`config.mk`:
```
export PLATFORM = asap7
export DESIGN_NAME = pipeline_sequencer_flat
export DESIGN_NICKNAME = d
export VERILOG_FILES = /design/src/rtl/pipeline_sequencer_pkg.sv /design/src/rtl/pipeline_sequencer_if.sv /design/src/rtl/pipeline_sequencer_forward_select.sv /design/src/rtl/pipeline_sequencer.sv /design/src/flat_wrapper.sv
export SDC_FILE = /design/constraint.sdc
export NUM_CORES = 1
export LEC_CHECK = 0
export ABC_AREA = 1
export BUFFER_PORTS_ARGS = -buffer_cell BUFx2_ASAP7_75t_R
export CAP_MARGIN = 0
export CORE_MARGIN = 1.2
export CORE_UTILIZATION = 61
export CORNER = BC
export DETAILED_ROUTE_END_ITERATION = 16
export GPL_TIMING_DRIVEN = 1
export PLACE_DENSITY_LB_ADDON = 0.1
export SYNTH_ARGS = -nofsm -noshare
export SYNTH_HDL_FRONTEND = slang
export SYNTH_SLANG_ARGS = --single-unit
```
`constraint.sdc`:
```
# times in ps, capacitances in fF
create_clock -name CLK -period 390 [get_ports CLK]
set_input_delay 19.5 -clock CLK [delete_from_list [all_inputs] [get_ports CLK]]
set_output_delay 19.5 -clock CLK [all_outputs]
set_load 5 [all_outputs]
```
`src/rtl/pipeline_sequencer_pkg.sv`:
```
// Shared types for the pipeline stall/flush/forward controller.
package pipeline_sequencer_pkg;

  typedef logic [4:0] regbits_t;

  typedef enum logic [1:0] {
    RUN     = 2'b00,
    MEMWAIT = 2'b01,
    HALTED  = 2'b10
  } seq_state_t;

  typedef enum logic [1:0] {
    FWD_NONE = 2'b00,
    FWD_WB   = 2'b01,
    FWD_MEM  = 2'b10
  } fwd_sel_t;

endpackage

```
`src/rtl/pipeline_sequencer_if.sv`:
```
// Bundle of pipeline status inputs and latch/PC/forward control outputs.
// Timing: every input is a same-cycle status level, outputs respond combinationally and state moves on the rising CLK edge.
interface pipeline_sequencer_if #(
  parameter int CNT_W = 32
) ();
  import pipeline_sequencer_pkg::*;

  logic       ihit, dhit;
  logic       mem_dreq, mem_halt, mem_regwen;
  regbits_t   mem_wreg;
  logic       wb_regwen;
  regbits_t   wb_wreg;
  regbits_t   ex_rs, ex_rt;
  logic       ex_dren, ex_regwen;
  regbits_t   ex_wreg;
  logic       ex_redirect;
  regbits_t   id_rs, id_rt;
  logic       id_uses_rt;

  logic       pc_en, pc_sel;
  logic       ifid_en, ifid_flush;
  logic       idex_en, idex_flush;
  logic       exmem_en;
  logic       memwb_en, memwb_flush;
  fwd_sel_t   forwardA, forwardB;
  logic       halted;
  seq_state_t seq_state;
  logic [CNT_W-1:0] stall_cnt, flush_cnt;

  modport master (
    output ihit, dhit, mem_dreq, mem_halt, mem_regwen, mem_wreg,
           wb_regwen, wb_wreg, ex_rs, ex_rt, ex_dren, ex_regwen, ex_wreg,
           ex_redirect, id_rs, id_rt, id_uses_rt,
    input  pc_en, pc_sel, ifid_en, ifid_flush, idex_en, idex_flush,
           exmem_en, memwb_en, memwb_flush, forwardA, forwardB,
           halted, seq_state, stall_cnt, flush_cnt
  );

  modport slave (
    input  ihit, dhit, mem_dreq, mem_halt, mem_regwen, mem_wreg,
           wb_regwen, wb_wreg, ex_rs, ex_rt, ex_dren, ex_regwen, ex_wreg,
           ex_redirect, id_rs, id_rt, id_uses_rt,
    output pc_en, pc_sel, ifid_en, ifid_flush, idex_en, idex_flush,
           exmem_en, memwb_en, memwb_flush, forwardA, forwardB,
           halted, seq_state, stall_cnt, flush_cnt
  );

endinterface

```
`src/rtl/pipeline_sequencer_forward_select.sv`:
```
// EX operand bypass select for one source register; MEM beats WB, r0 never forwards.
module pipeline_sequencer_forward_select
  import pipeline_sequencer_pkg::*;
(
  input  regbits_t src_i,
  input  logic     mem_regwen_i,
  input  regbits_t mem_wreg_i,
  input  logic     wb_regwen_i,
  input  regbits_t wb_wreg_i,
  output fwd_sel_t fwd_o
);

  always_comb begin
    fwd_o = FWD_NONE;
    if (src_i != '0) begin
      if (mem_regwen_i && (mem_wreg_i == src_i)) begin
        fwd_o = FWD_MEM;
      end else if (wb_regwen_i && (wb_wreg_i == src_i)) begin
        fwd_o = FWD_WB;
      end
    end
  end

endmodule

```
`src/rtl/pipeline_sequencer.sv`:
```
// Central stall/flush/forward controller for the 5-stage pipeline with
// memory-wait/halt tracking and saturating stall/flush counters.
module pipeline_sequencer
  import pipeline_sequencer_pkg::*;
#(
  parameter int CNT_W = 32
) (
  input  logic               CLK,
  input  logic               nRST,
  pipeline_sequencer_if.slave bus
);

  localparam logic [CNT_W-1:0] CNT_ONE = CNT_W'(1);

  seq_state_t       state_q, state_d;
  logic [CNT_W-1:0] stall_q, stall_d;
  logic [CNT_W-1:0] flush_q, flush_d;

  logic pc_en, pc_sel, ifid_en, ifid_flush, idex_en, idex_flush;
  logic exmem_en, memwb_en, memwb_flush, flush_inc;
  logic mem_busy, load_use, active, all_en;
  fwd_sel_t fwd_a, fwd_b;

  assign mem_busy = bus.mem_dreq & ~bus.dhit;
  assign load_use = bus.ex_dren & bus.ex_regwen & (bus.ex_wreg != '0) &
                    ((bus.ex_wreg == bus.id_rs) |
                     (bus.id_uses_rt & (bus.ex_wreg == bus.id_rt)));
  // Reset, halt and an outstanding data access all force every control low.
  assign active   = nRST & (state_q != HALTED) & ~mem_busy;

  always_comb begin
    pc_en       = 1'b0;
    pc_sel      = 1'b0;
    ifid_en     = 1'b0;
    ifid_flush  = 1'b0;
    idex_en     = 1'b0;
    idex_flush  = 1'b0;
    exmem_en    = 1'b0;
    memwb_en    = 1'b0;
    memwb_flush = 1'b0;
    flush_inc   = 1'b0;
    if (active) begin
      if (bus.ex_redirect && bus.ihit) begin
        pc_en      = 1'b1;
        pc_sel     = 1'b1;
        ifid_flush = 1'b1;
        idex_flush = 1'b1;
        exmem_en   = 1'b1;
        memwb_en   = 1'b1;
        flush_inc  = 1'b1;
      end else if (bus.ex_redirect) begin
        // Branch waits in EX for the fetch; drain MEM into a bubble meanwhile.
        pc_sel      = 1'b1;
        memwb_flush = 1'b1;
      end else if (load_use || !bus.ihit) begin
        idex_flush = 1'b1;
        exmem_en   = 1'b1;
        memwb_en   = 1'b1;
      end else begin
        pc_en    = 1'b1;
        ifid_en  = 1'b1;
        idex_en  = 1'b1;
        exmem_en = 1'b1;
        memwb_en = 1'b1;
      end
    end
  end

  assign all_en = pc_en & ifid_en & idex_en & exmem_en & memwb_en;

  always_comb begin
    state_d = state_q;
    stall_d = stall_q;
    flush_d = flush_q;
    if (state_q != HALTED) begin
      if (bus.mem_halt && memwb_en && !memwb_flush) begin
        state_d = HALTED;
      end else if (mem_busy) begin
        state_d = MEMWAIT;
      end else begin
        state_d = RUN;
      end
      if (!all_en && (stall_q != '1)) begin
        stall_d = stall_q + CNT_ONE;
      end
      if (flush_inc && (flush_q != '1)) begin
        flush_d = flush_q + CNT_ONE;
      end
    end
  end

  always_ff @(posedge CLK or negedge nRST) begin
    if (!nRST) begin
      state_q <= RUN;
      stall_q <= '0;
      flush_q <= '0;
    end else begin
      state_q <= state_d;
      stall_q <= stall_d;
      flush_q <= flush_d;
    end
  end

  pipeline_sequencer_forward_select u_fwd_a (
    .src_i        (bus.ex_rs),
    .mem_regwen_i (bus.mem_regwen),
    .mem_wreg_i   (bus.mem_wreg),
    .wb_regwen_i  (bus.wb_regwen),
    .wb_wreg_i    (bus.wb_wreg),
    .fwd_o        (fwd_a)
  );

  pipeline_sequencer_forward_select u_fwd_b (
    .src_i        (bus.ex_rt),
    .mem_regwen_i (bus.mem_regwen),
    .mem_wreg_i   (bus.mem_wreg),
    .wb_regwen_i  (bus.wb_regwen),
    .wb_wreg_i    (bus.wb_wreg),
    .fwd_o        (fwd_b)
  );

  assign bus.pc_en       = pc_en;
  assign bus.pc_sel      = pc_sel;
  assign bus.ifid_en     = ifid_en;
  assign bus.ifid_flush  = ifid_flush;
  assign bus.idex_en     = idex_en;
  assign bus.idex_flush  = idex_flush;
  assign bus.exmem_en    = exmem_en;
  assign bus.memwb_en    = memwb_en;
  assign bus.memwb_flush = memwb_flush;
  assign bus.forwardA    = nRST ? fwd_a : FWD_NONE;
  assign bus.forwardB    = nRST ? fwd_b : FWD_NONE;
  assign bus.halted      = (state_q == HALTED);
  assign bus.seq_state   = state_q;
  assign bus.stall_cnt   = stall_q;
  assign bus.flush_cnt   = flush_q;

endmodule
```
`src/flat_wrapper.sv`:
```
// flat-port wrapper written by rule: the top's interface ports become plain ports
module pipeline_sequencer_flat import pipeline_sequencer_pkg::*;
#(
  parameter int CNT_W = 32
)
  (CLK, nRST, bus_ihit, bus_dhit, bus_mem_dreq, bus_mem_halt, bus_mem_regwen, bus_mem_wreg, bus_wb_regwen, bus_wb_wreg, bus_ex_rs, bus_ex_rt, bus_ex_dren, bus_ex_regwen, bus_ex_wreg, bus_ex_redirect, bus_id_rs, bus_id_rt, bus_id_uses_rt, bus_pc_en, bus_pc_sel, bus_ifid_en, bus_ifid_flush, bus_idex_en, bus_idex_flush, bus_exmem_en, bus_memwb_en, bus_memwb_flush, bus_forwardA, bus_forwardB, bus_halted, bus_seq_state, bus_stall_cnt, bus_flush_cnt);
  pipeline_sequencer_if #(.CNT_W(CNT_W)) bus_i ();
  input  logic CLK;
  input  logic nRST;
  input wire logic [$bits(bus_i.ihit)-1:0] bus_ihit;
  input wire logic [$bits(bus_i.dhit)-1:0] bus_dhit;
  input wire logic [$bits(bus_i.mem_dreq)-1:0] bus_mem_dreq;
  input wire logic [$bits(bus_i.mem_halt)-1:0] bus_mem_halt;
  input wire logic [$bits(bus_i.mem_regwen)-1:0] bus_mem_regwen;
  input wire logic [$bits(bus_i.mem_wreg)-1:0] bus_mem_wreg;
  input wire logic [$bits(bus_i.wb_regwen)-1:0] bus_wb_regwen;
  input wire logic [$bits(bus_i.wb_wreg)-1:0] bus_wb_wreg;
  input wire logic [$bits(bus_i.ex_rs)-1:0] bus_ex_rs;
  input wire logic [$bits(bus_i.ex_rt)-1:0] bus_ex_rt;
  input wire logic [$bits(bus_i.ex_dren)-1:0] bus_ex_dren;
  input wire logic [$bits(bus_i.ex_regwen)-1:0] bus_ex_regwen;
  input wire logic [$bits(bus_i.ex_wreg)-1:0] bus_ex_wreg;
  input wire logic [$bits(bus_i.ex_redirect)-1:0] bus_ex_redirect;
  input wire logic [$bits(bus_i.id_rs)-1:0] bus_id_rs;
  input wire logic [$bits(bus_i.id_rt)-1:0] bus_id_rt;
  input wire logic [$bits(bus_i.id_uses_rt)-1:0] bus_id_uses_rt;
  output wire logic [$bits(bus_i.pc_en)-1:0] bus_pc_en;
  output wire logic [$bits(bus_i.pc_sel)-1:0] bus_pc_sel;
  output wire logic [$bits(bus_i.ifid_en)-1:0] bus_ifid_en;
  output wire logic [$bits(bus_i.ifid_flush)-1:0] bus_ifid_flush;
  output wire logic [$bits(bus_i.idex_en)-1:0] bus_idex_en;
  output wire logic [$bits(bus_i.idex_flush)-1:0] bus_idex_flush;
  output wire logic [$bits(bus_i.exmem_en)-1:0] bus_exmem_en;
  output wire logic [$bits(bus_i.memwb_en)-1:0] bus_memwb_en;
  output wire logic [$bits(bus_i.memwb_flush)-1:0] bus_memwb_flush;
  output wire logic [$bits(bus_i.forwardA)-1:0] bus_forwardA;
  output wire logic [$bits(bus_i.forwardB)-1:0] bus_forwardB;
  output wire logic [$bits(bus_i.halted)-1:0] bus_halted;
  output wire logic [$bits(bus_i.seq_state)-1:0] bus_seq_state;
  output wire logic [$bits(bus_i.stall_cnt)-1:0] bus_stall_cnt;
  output wire logic [$bits(bus_i.flush_cnt)-1:0] bus_flush_cnt;
  assign bus_i.ihit = bus_ihit;
  assign bus_i.dhit = bus_dhit;
  assign bus_i.mem_dreq = bus_mem_dreq;
  assign bus_i.mem_halt = bus_mem_halt;
  assign bus_i.mem_regwen = bus_mem_regwen;
  assign bus_i.mem_wreg = bus_mem_wreg;
  assign bus_i.wb_regwen = bus_wb_regwen;
  assign bus_i.wb_wreg = bus_wb_wreg;
  assign bus_i.ex_rs = bus_ex_rs;
  assign bus_i.ex_rt = bus_ex_rt;
  assign bus_i.ex_dren = bus_ex_dren;
  assign bus_i.ex_regwen = bus_ex_regwen;
  assign bus_i.ex_wreg = bus_ex_wreg;
  assign bus_i.ex_redirect = bus_ex_redirect;
  assign bus_i.id_rs = bus_id_rs;
  assign bus_i.id_rt = bus_id_rt;
  assign bus_i.id_uses_rt = bus_id_uses_rt;
  assign bus_pc_en = bus_i.pc_en;
  assign bus_pc_sel = bus_i.pc_sel;
  assign bus_ifid_en = bus_i.ifid_en;
  assign bus_ifid_flush = bus_i.ifid_flush;
  assign bus_idex_en = bus_i.idex_en;
  assign bus_idex_flush = bus_i.idex_flush;
  assign bus_exmem_en = bus_i.exmem_en;
  assign bus_memwb_en = bus_i.memwb_en;
  assign bus_memwb_flush = bus_i.memwb_flush;
  assign bus_forwardA = bus_i.forwardA;
  assign bus_forwardB = bus_i.forwardB;
  assign bus_halted = bus_i.halted;
  assign bus_seq_state = bus_i.seq_state;
  assign bus_stall_cnt = bus_i.stall_cnt;
  assign bus_flush_cnt = bus_i.flush_cnt;
  pipeline_sequencer #(.CNT_W(CNT_W)) u_core (.CLK(CLK), .nRST(nRST), .bus(bus_i));
endmodule
```
==> results.toml, run 1 <==
[status]
status = "finished, final reports clean"

[critical_path]
cp.arrival_ps = 351
cp.required_ps = 422
cp_top_family = "simple AND/OR/NAND/NOR gates"
critPathMaxFanout = 26
crit_slowest_cell = "DFFASRHQNx1"
worstSetupPathType = "flop to flop"
worstSetupEndpointType = "flop"
start_kind = "flop"
slowest_delay_ps = 59
crit_chain = "NOR2x2 -> AND3x1 -> NAND2x1 -> OR4x2 -> NAND2x2 -> NAND2x2 -> BUFx3 -> AND2x2 -> NOR2x2"
crit_buf_inv = 1

[die]
rows = 42
fp.coreArea_um2 = 130
dieArea_um2 = 195
die_h_um = 14.0
fp.dieW_um = 14.0
ios = 127
start_util_pct = 62.7

[layout]
finalInstanceArea_um2 = 96.8
syn_to_final_growth_pct = 18.4
antenna_cells = 0
nets = 848
drive_gt1_share_pct = 34.5
fillCellCount = 700

[grt]
grt_pass1_wl_um = 2630
grtUsagem3_pct = 21.5
grtUsageTotal_pct = 10.3
grtUsagem4_pct = 2.44
grt_pass1_vias = 5723
grtUsagem2_pct = 21.7
busiest_layer = "M2"
grt_max_degree = 70
gr-total-overflow = 0

[placement]
gp_congestion = 0.566
placed_area_um2 = 94.6
dpl.hpwl_um = 1260
io_buffers = 126

[sta]
finClkSkew_ps = 3.13
holdWs_ps = 1.76
finalMaxSlewViolations = 0
worstMarginPinSlew_ps = 192
hold_viol = 0
setup_tns_ps = 0
setup_viol = 0
max_slew_margin_pct = 40.0
fmax_ghz = 3.14
period_needed_ps = 319
fin_crit_sh_pct = 81.7
rsz0062_at_grt = "no"

[clocking]
clockBufferDepth = 2
root_buffer = "BUFx4"
cts.sinks = 66
cts_setup_buffers = 0
cts-buffers-inserted = 9
clk_latency_ps = 47
clkSlewWorstSetupHoldPaths_ps = 17
cts_tree = "done"
htreeDepth = 3

[route]
drt_iter0_drc = 111
vias = 5800
via_per_inst = 6.52
firstDrtPassIters = 3
final_antenna_net_count = 0
routed_wl_um = 1580
drc = 0
avgRoutedWirePerCell_um = 1.77

[synth]
synthCells = 610
synth_top_flop_cell = "DFFASRHQNx1"
ys_seq_area_share_pct = 30.6
synth.avg_cell_area_um2 = 0.134
async_reset_ff_share_pct = 100
yosys_warnings = 1
yosysTopAreaCellShare_pct = 30.6
synth_area_leader_cell = "DFFASRHQNx1"
ys_ff_latch = 66
synthTopCellsByCount = "INVx1, NAND2x1, DFFASRHQNx1"
ys_top_cells_by_area = "DFFASRHQNx1, XOR2x2, NAND3x1"
synth.most_common_cell = "INVx1"
syn_area_um2 = 81.8
ys_types = 30

[job]
drv_cap = 0

[hold_path]
hp-class = "input port to async pin"

[power_and_ir_drop]
leakage_nw = 53.4
vdd_drop_max_uv = 3740
powerDensity_nw_per_um2 = 9280
[per-stage QoR]
stage	total power, mW	cells	util (%)	worst slack, ps
CTS	0.904	890	74.2	73.3
global placement	0.693	870	72.5	82.6
detailed placement	0.697	870	72.5	77.2
floorplan	0.621	675	-	145
global route	0.929	890	74.2	57.8
finish	0.898	890	74.2	71.3
[cells in the final DEF, fill, tap and decap left out, types with 4 or more instances in the layout]
cell           n
XOR2x2        53
NAND2x1       79
NAND3x1       45
TIEHIx1       66
OR5x1          4
NOR3x1        11
BUFx3          7
NAND2x2        5
AOI21x1       21
OAI21x1       43
XNOR2x2       21
AO21x1         5
INVx2          7
DFFASRHQNx1   66
BUFx2        130
AND3x1        27
NOR2x2        13
AND2x2        23
NOR2x1        59
OR4x1          5
BUFx4          9
INVx1         89
[metal layers]
metal | vias to the layer above | routed length [um]
M7 | - | 0
M6 | 0 | 0
M5 | 0 | 95
M4 | 110 | 128
M3 | 337 | 809
M2 | 3128 | 542
M1 | 2225 | -
[cells by family (layout without fill, tap and decap cells)]
logic type	after synthesis	count (layout)	share of synthesized area, %
simple gates	282	282	37.2
compound gates	69	69	9.66
other cells	1	66	0.0535
buf+inv	118	249	8.01
xor+xnor	74	74	14.5
flops	66	66	30.6
[flip-flops by register name, indices dropped and copies added, names as in the netlist]
name and flops:
u_core.bus.flush_cnt 32, u_core.bus.seq_state 2, u_core.bus.stall_cnt 32
[worst paths after layout]
kind	start	endpoint	slack, ps	cells past startpoint
worst max-delay path	u_core.bus.flush_cnt[1]$_DFFE_PN0P_	u_core.bus.flush_cnt[21]$_DFFE_PN0P_	71	9
worst min-delay path	nRST	u_core.bus.stall_cnt[27]$_DFFE_PN0P_	2	2
worst max register to register	u_core.bus.flush_cnt[1]$_DFFE_PN0P_	u_core.bus.flush_cnt[21]$_DFFE_PN0P_	71	9
worst min register to register	u_core.bus.flush_cnt[31]$_DFFE_PN0P_	u_core.bus.flush_cnt[31]$_DFFE_PN0P_	40	1
max in group asynchronous	nRST	u_core.bus.flush_cnt[14]$_DFFE_PN0P_	334	2
min in group CLK	bus_dhit	u_core.bus.seq_state[0]$_DFFE_PN0P_	7	5
[power breakdown]
group          switching, mW  total, mW  internal [mW]
combinational          0.262      0.423          0.161
clock                 0.0956      0.206          0.111
sequential            0.0477      0.269          0.221
[final cells by class]
| type | count | area (um^2) | share of cell area, % |
|---|---|---|---|
| multi-input combinational | 425 | 50.2 | 51.8 |
| tap | 84 | 2.45 | 2.53 |
| inverter | 96 | 4.30 | 4.44 |
| tie | 66 | 2.89 | 2.98 |
| clock inverter | 3 | 0.233 | 0.241 |
| sequential | 66 | 25.0 | 25.8 |
| clock buffer | 13 | 1.68 | 1.73 |
| timing repair buffer | 137 | 10.1 | 10.4 |
[repair_timing]
| item | CTS | global route |
|---|---|---|
| endpoints found under the hold margin | 2 | 0 |
| gates resized for setup | 0 | 0 |
| hold buffers | 4 | 0 |
| endpoints found under the setup margin | 0 | 0 |
(Power assumes the default switching activity.)
==> inputs of run 2 (changes only) <==
--- a/config.mk
+++ b/config.mk
@@ -9,7 +9,7 @@
 export BUFFER_PORTS_ARGS = -buffer_cell BUFx2_ASAP7_75t_R
 export CAP_MARGIN = 0
 export CORE_MARGIN = 1.2
-export CORE_UTILIZATION = 61
+export CORE_UTILIZATION = 57
 export CORNER = BC
 export DETAILED_ROUTE_END_ITERATION = 16
 export GPL_TIMING_DRIVEN = 1
==> constraint.sdc (replaced) <==
# times in ps, capacitances in fF
create_clock -name CLK -period 333 [get_ports CLK]
set_input_delay 16.65 -clock CLK [delete_from_list [all_inputs] [get_ports CLK]]
set_output_delay 16.65 -clock CLK [all_outputs]
set_load 5 [all_outputs]
==> run 2 against run 1 <==
Cell area grew 0.48%. Final cell count is 0.79% higher. Maximum frequency increased by 6.3%. Wire length up 0.19%. Critical path depth increased by 1. Flip-flop and latch count unchanged. Largest power group unchanged. Sequential power increased by 17%. Worst setup slack worse by 38 ps. Via count down 1.8%. Clock power rose by 12%. Sequential share of layout area decreased by 0.12 points.
==> results.toml, run 2 (synthesis results as in run 1) <==
[clocking]
cts_resized = 0
cts_tree = "done"
cts.sinks = 66
cts_setup_buffers = 0
htreeDepth = 3
clk_latency_ps = 49
cts-buffers-inserted = 9
clockBufferDepth = 2
clkSlewWorstSetupHoldPaths_ps = 18
root_buffer = "BUFx4"

[sta]
finClkSkew_ps = 4.09
rsz0062_at_grt = "no"
setup_tns_ps = 0
worstMarginPinSlew_ps = 123
finalMaxSlewViolations = 0
max_slew_margin_pct = 61.4
setup_viol = 0
period_needed_ps = 300
fmax_ghz = 3.33
fin_crit_sh_pct = 90.1
hold_viol = 0
holdWs_ps = 1.43

[hold_path]
hp-class = "input port to flop"

[critical_path]
cp.required_ps = 367
critPathMaxFanout = 27
start_kind = "flop"
cp.arrival_ps = 334
worstSetupEndpointType = "flop"
ff2ff_setup_slack_ps = 33
worstSetupPathType = "flop to flop"

[grt]
grt_max_degree = 70
gr-total-overflow = 0
grt_pass1_vias = 5717
grtUsageTotal_pct = 9.54
grt_pass1_wl_um = 2630

[die]
fp.coreArea_um2 = 139
start_util_pct = 59.0
ios = 127
die_h_um = 14.4
rows = 43
dieArea_um2 = 207
fp.dieW_um = 14.4

[power_and_ir_drop]
fin_total_pwr_mw = 1.04
powerDensity_nw_per_um2 = 10700
vdd_drop_max_uv = 4770
leakage_nw = 53.9

[route]
vias = 5695
drc = 0
firstDrtPassIters = 4
final_antenna_net_count = 0
drt_iter0_drc = 115
routed_wl_um = 1580
avgRoutedWirePerCell_um = 1.76
via_per_inst = 6.35

[layout]
syn_to_final_growth_pct = 19.0
fillCellCount = 751
final_cell_mix = "BUFx2, INVx1, NAND2x1, DFFASRHQNx1, TIEHIx1"
nets = 853
antenna_cells = 0
seq_area_um2 = 25.0
multi_input_area_um2 = 50.2
layout_commonest_cell = "BUFx2"
drive_gt1_share_pct = 34.9
instances_no_fill = 897

[status]
status = "finished, final reports clean"

[placement]
dp_cells = 874
io_buffers = 126
dpl.hpwl_um = 1240
gp_congestion = 0.571

[job]
drv_cap = 0
-- run 2: stage by stage --
| step | instance area (um^2) | utilization (%) | setup slack (ps) |
|---|---|---|---|
| 5_1_grt | 97.3 | 70.2 | 22.8 |
| 4_1_cts | 97.3 | 70.2 | 33.6 |
| 3_3_place_gp | 95.0 | 68.6 | 41.9 |
| 3_5_place_dp | 95.0 | 68.6 | 38.0 |
| 2_1_floorplan | 84.6 | - | 87.6 |
| 6_report | 97.3 | 70.2 | 33.1 |
-- run 2: layer usage --
metal | share of wire (%) | global-route usage, % | routed length, um
M7 | 0 | 0 | 0
M6 | 0 | 0 | 0
M5 | 4.2 | 3.27 | 67
M4 | 7.9 | 3.34 | 124
M3 | 53 | 20.8 | 829
M2 | 35 | 19.0 | 556
-- run 2: path summary, 6_finish.rpt --
kind | startpoint | end | depth (start not counted)
max | u_core.bus.flush_cnt[1]$_DFFE_PN0P_ | u_core.bus.flush_cnt[13]$_DFFE_PN0P_ | 10
min | bus_dhit | u_core.bus.seq_state[0]$_DFFE_PN0P_ | 5
max reg2reg | u_core.bus.flush_cnt[1]$_DFFE_PN0P_ | u_core.bus.flush_cnt[13]$_DFFE_PN0P_ | 10
min reg2reg | u_core.bus.flush_cnt[31]$_DFFE_PN0P_ | u_core.bus.flush_cnt[31]$_DFFE_PN0P_ | 1
max in group asynchronous | nRST | u_core.bus.flush_cnt[0]$_DFFE_PN0P_ | 4
min in group asynchronous | nRST | u_core.bus.stall_cnt[26]$_DFFE_PN0P_ | 4
-- run 2: layout make-up --
type | instances | share of cell area (%)
sequential | 66 | 25.7
multi-input combinational | 425 | 51.6
timing repair buffer | 142 | 11.0
clock buffer | 11 | 1.36
tie | 66 | 2.97
clock inverter | 5 | 0.435
inverter | 96 | 4.42
tap | 86 | 2.58
-- run 2: worst max-delay path: stages, from the launching register on --
cell         delay, ps
DFFASRHQNx1         59
NOR2x2              16
AND3x1              40
NAND2x1             21
OR4x2               42
NAND2x2             16
NAND2x2              8
BUFx3               33
INVx1               23
NOR2x1              11
NOR2x1               8
-- run 2: repair_timing --
item | 4_1_cts | 5_1_grt
endpoints found under the setup margin | 0 | 0
hold buffers | 7 | 0
hold endpoints to repair | 68 | 0
-- run 2: report_power, final --
part	leakage, nW	internal (mW)	switching (mW)
combinational	45.6	0.192	0.309
sequential	6.92	0.259	0.0556
clock	1.38	0.107	0.123
total	53.9	0.558	0.487
==> inputs of run 3 (changes only) <==
--- a/config.mk
+++ b/config.mk
@@ -8,9 +8,12 @@
 export ABC_AREA = 1
 export BUFFER_PORTS_ARGS = -buffer_cell BUFx2_ASAP7_75t_R
 export CAP_MARGIN = 0
+export CELL_PAD_IN_SITES_DETAIL_PLACEMENT = 1
+export CELL_PAD_IN_SITES_GLOBAL_PLACEMENT = 1
 export CORE_MARGIN = 1.2
-export CORE_UTILIZATION = 57
+export CORE_UTILIZATION = 45
 export CORNER = BC
+export CTS_CLUSTER_SIZE = 24
 export DETAILED_ROUTE_END_ITERATION = 16
 export GPL_TIMING_DRIVEN = 1
 export PLACE_DENSITY_LB_ADDON = 0.1
==> run 3 against run 2 <==
Worst setup slack better by 0.52 ps. Clock power is essentially flat. Register-to-register slack about the same. Clock-buffer cell count unchanged. Maximum frequency increased by 0.17%. Combinational power hardly changed. Die area up 22%. First-iteration DRC count shrank 44%. Flip-flop and latch count is the same. Sequential share of layout area shrank 0.13 points. Power rose by 0.64%. Largest cell class unchanged.
==> results.toml, run 3 (synthesis results as in run 1) <==
[layout]
seq_area_um2 = 25.0
antenna_cells = 0
multi_input_area_um2 = 50.2
nets = 855
drive_gt1_share_pct = 35.1
layout_commonest_cell = "BUFx2"
fillCellCount = 1324
final_cell_mix = "BUFx2, INVx1, NAND2x1, DFFASRHQNx1, TIEHIx1"
syn_to_final_growth_pct = 19.6

[clocking]
cts-buffers-inserted = 9
cts_tree = "done"
clockBufferDepth = 2
root_buffer = "BUFx4"
cts_hold_buf = 9
cts.sinks = 66
cts_resized = 0
htreeDepth = 3
clk_latency_ps = 48
cts_setup_buffers = 0
clkSlewWorstSetupHoldPaths_ps = 19

[sta]
worstMarginPinSlew_ps = 177
finalMaxSlewViolations = 0
hold_viol = 0
fmax_ghz = 3.34
holdWs_ps = 2.64
setup_tns_ps = 0
period_needed_ps = 299
setup_viol = 0
finClkSkew_ps = 3.40
max_slew_margin_pct = 44.7
fin_crit_sh_pct = 89.9
rsz0062_at_grt = "no"

[power_and_ir_drop]
vdd_drop_max_uv = 2670
leakage_nw = 54.0
powerDensity_nw_per_um2 = 10800

[status]
status = "finished, final reports clean"

[critical_path]
critPathCapture = "u_core.bus.flush_cnt[13]$_DFFE_PN0P_"
start_kind = "flop"
worstSetupEndpointType = "flop"
worstSetupPathType = "flop to flop"
critPathLaunch = "u_core.bus.flush_cnt[1]$_DFFE_PN0P_"
reg2reg_depth = 10
cp.required_ps = 367
rr_startpoint = "u_core.bus.flush_cnt[1]$_DFFE_PN0P_"
cp.arrival_ps = 333
rr_endpoint = "u_core.bus.flush_cnt[13]$_DFFE_PN0P_"
critPathMaxFanout = 37
ff2ff_setup_slack_ps = 34

[route]
drt_iter0_drc = 64
via_per_inst = 6.33
vias = 5771
firstDrtPassIters = 2
routed_wl_um = 1800
avgRoutedWirePerCell_um = 1.98
final_antenna_net_count = 0
drc = 0

[die]
dieArea_um2 = 252
die_h_um = 15.9
start_util_pct = 46.1
fp.dieW_um = 15.9
ios = 127
rows = 49
fp.coreArea_um2 = 177

[placement]
io_buffers = 126
dpl.hpwl_um = 1420
gp_congestion = 0.542

[grt]
grt_pass1_wl_um = 2900
grt_max_degree = 68
grt_pass1_vias = 5913
grtUsageTotal_pct = 8.99
gr-total-overflow = 0

[job]
drv_cap = 0

[hold_path]
hp-class = "input port to async pin"
run 3: worst min-delay path by stage:
stage,startpoint,endpoint,slack [ps]
detailed placement,nRST,u_core.bus.seq_state[1]$_DFFE_PN0P_,19
floorplan,nRST,u_core.bus.flush_cnt[0]$_DFFE_PN0P_,-0.3
CTS,nRST,u_core.bus.seq_state[1]$_DFFE_PN0P_,0.04
global route,nRST,u_core.bus.seq_state[1]$_DFFE_PN0P_,1
global placement,nRST,u_core.bus.seq_state[1]$_DFFE_PN0P_,20
finish,nRST,u_core.bus.seq_state[1]$_DFFE_PN0P_,3
run 3: power by group:
part | internal, mW | leakage [nW] | switching [mW]
registers | 0.259 | 6.92 | 0.0564
clock network | 0.108 | 1.39 | 0.125
logic | 0.192 | 45.7 | 0.311
run 3: stage by stage:
| step | instance area (um^2) | power [mW] | worst slack, ps | utilization (%) | cells |
|---|---|---|---|---|---|
| 2_1_floorplan | 84.6 | 0.727 | 87.6 | - | 675 |
| 3_3_place_gp | 95.4 | 0.818 | 50.0 | 53.8 | 886 |
| 3_5_place_dp | 95.4 | 0.826 | 46.0 | 53.8 | 886 |
| 4_1_cts | 97.8 | 1.06 | 40.7 | 55.2 | 911 |
| 5_1_grt | 97.8 | 1.09 | 27.9 | 55.2 | 911 |
| 6_report | 97.8 | 1.05 | 33.6 | 55.2 | 911 |
run 3: metal layers:
layer  vias up  global-route usage [%]  share of wire [%]  wire length, um
M6           0                       0                  0                0
M5           0                    3.11                4.9               88
M4          96                    2.27                5.6              101
M3         245                    20.2                 54              973
M7           -                       0                  0                0
M2        3191                    17.8                 35              636
M1        2239                       -                  -                -
run 3: layout make-up:
class                      count  area share, %
clock buffer                  11           1.36
clock inverter                 5          0.447
inverter                      96           4.40
multi-input combinational    425           51.3
sequential                    66           25.6
tap                           98           2.92
tie                           66           2.95
timing repair buffer         144           11.0
run 3: worst max-delay path, cell delays in order (launching register included):
cell,delay (ps)
DFFASRHQNx1,60
NOR2x2,16
AND3x1,40
NAND2x1,21
OR4x2,42
NAND2x2,16
NAND2x2,9
BUFx6f,23
INVx1,22
NOR2x1,12
NOR2x1,8
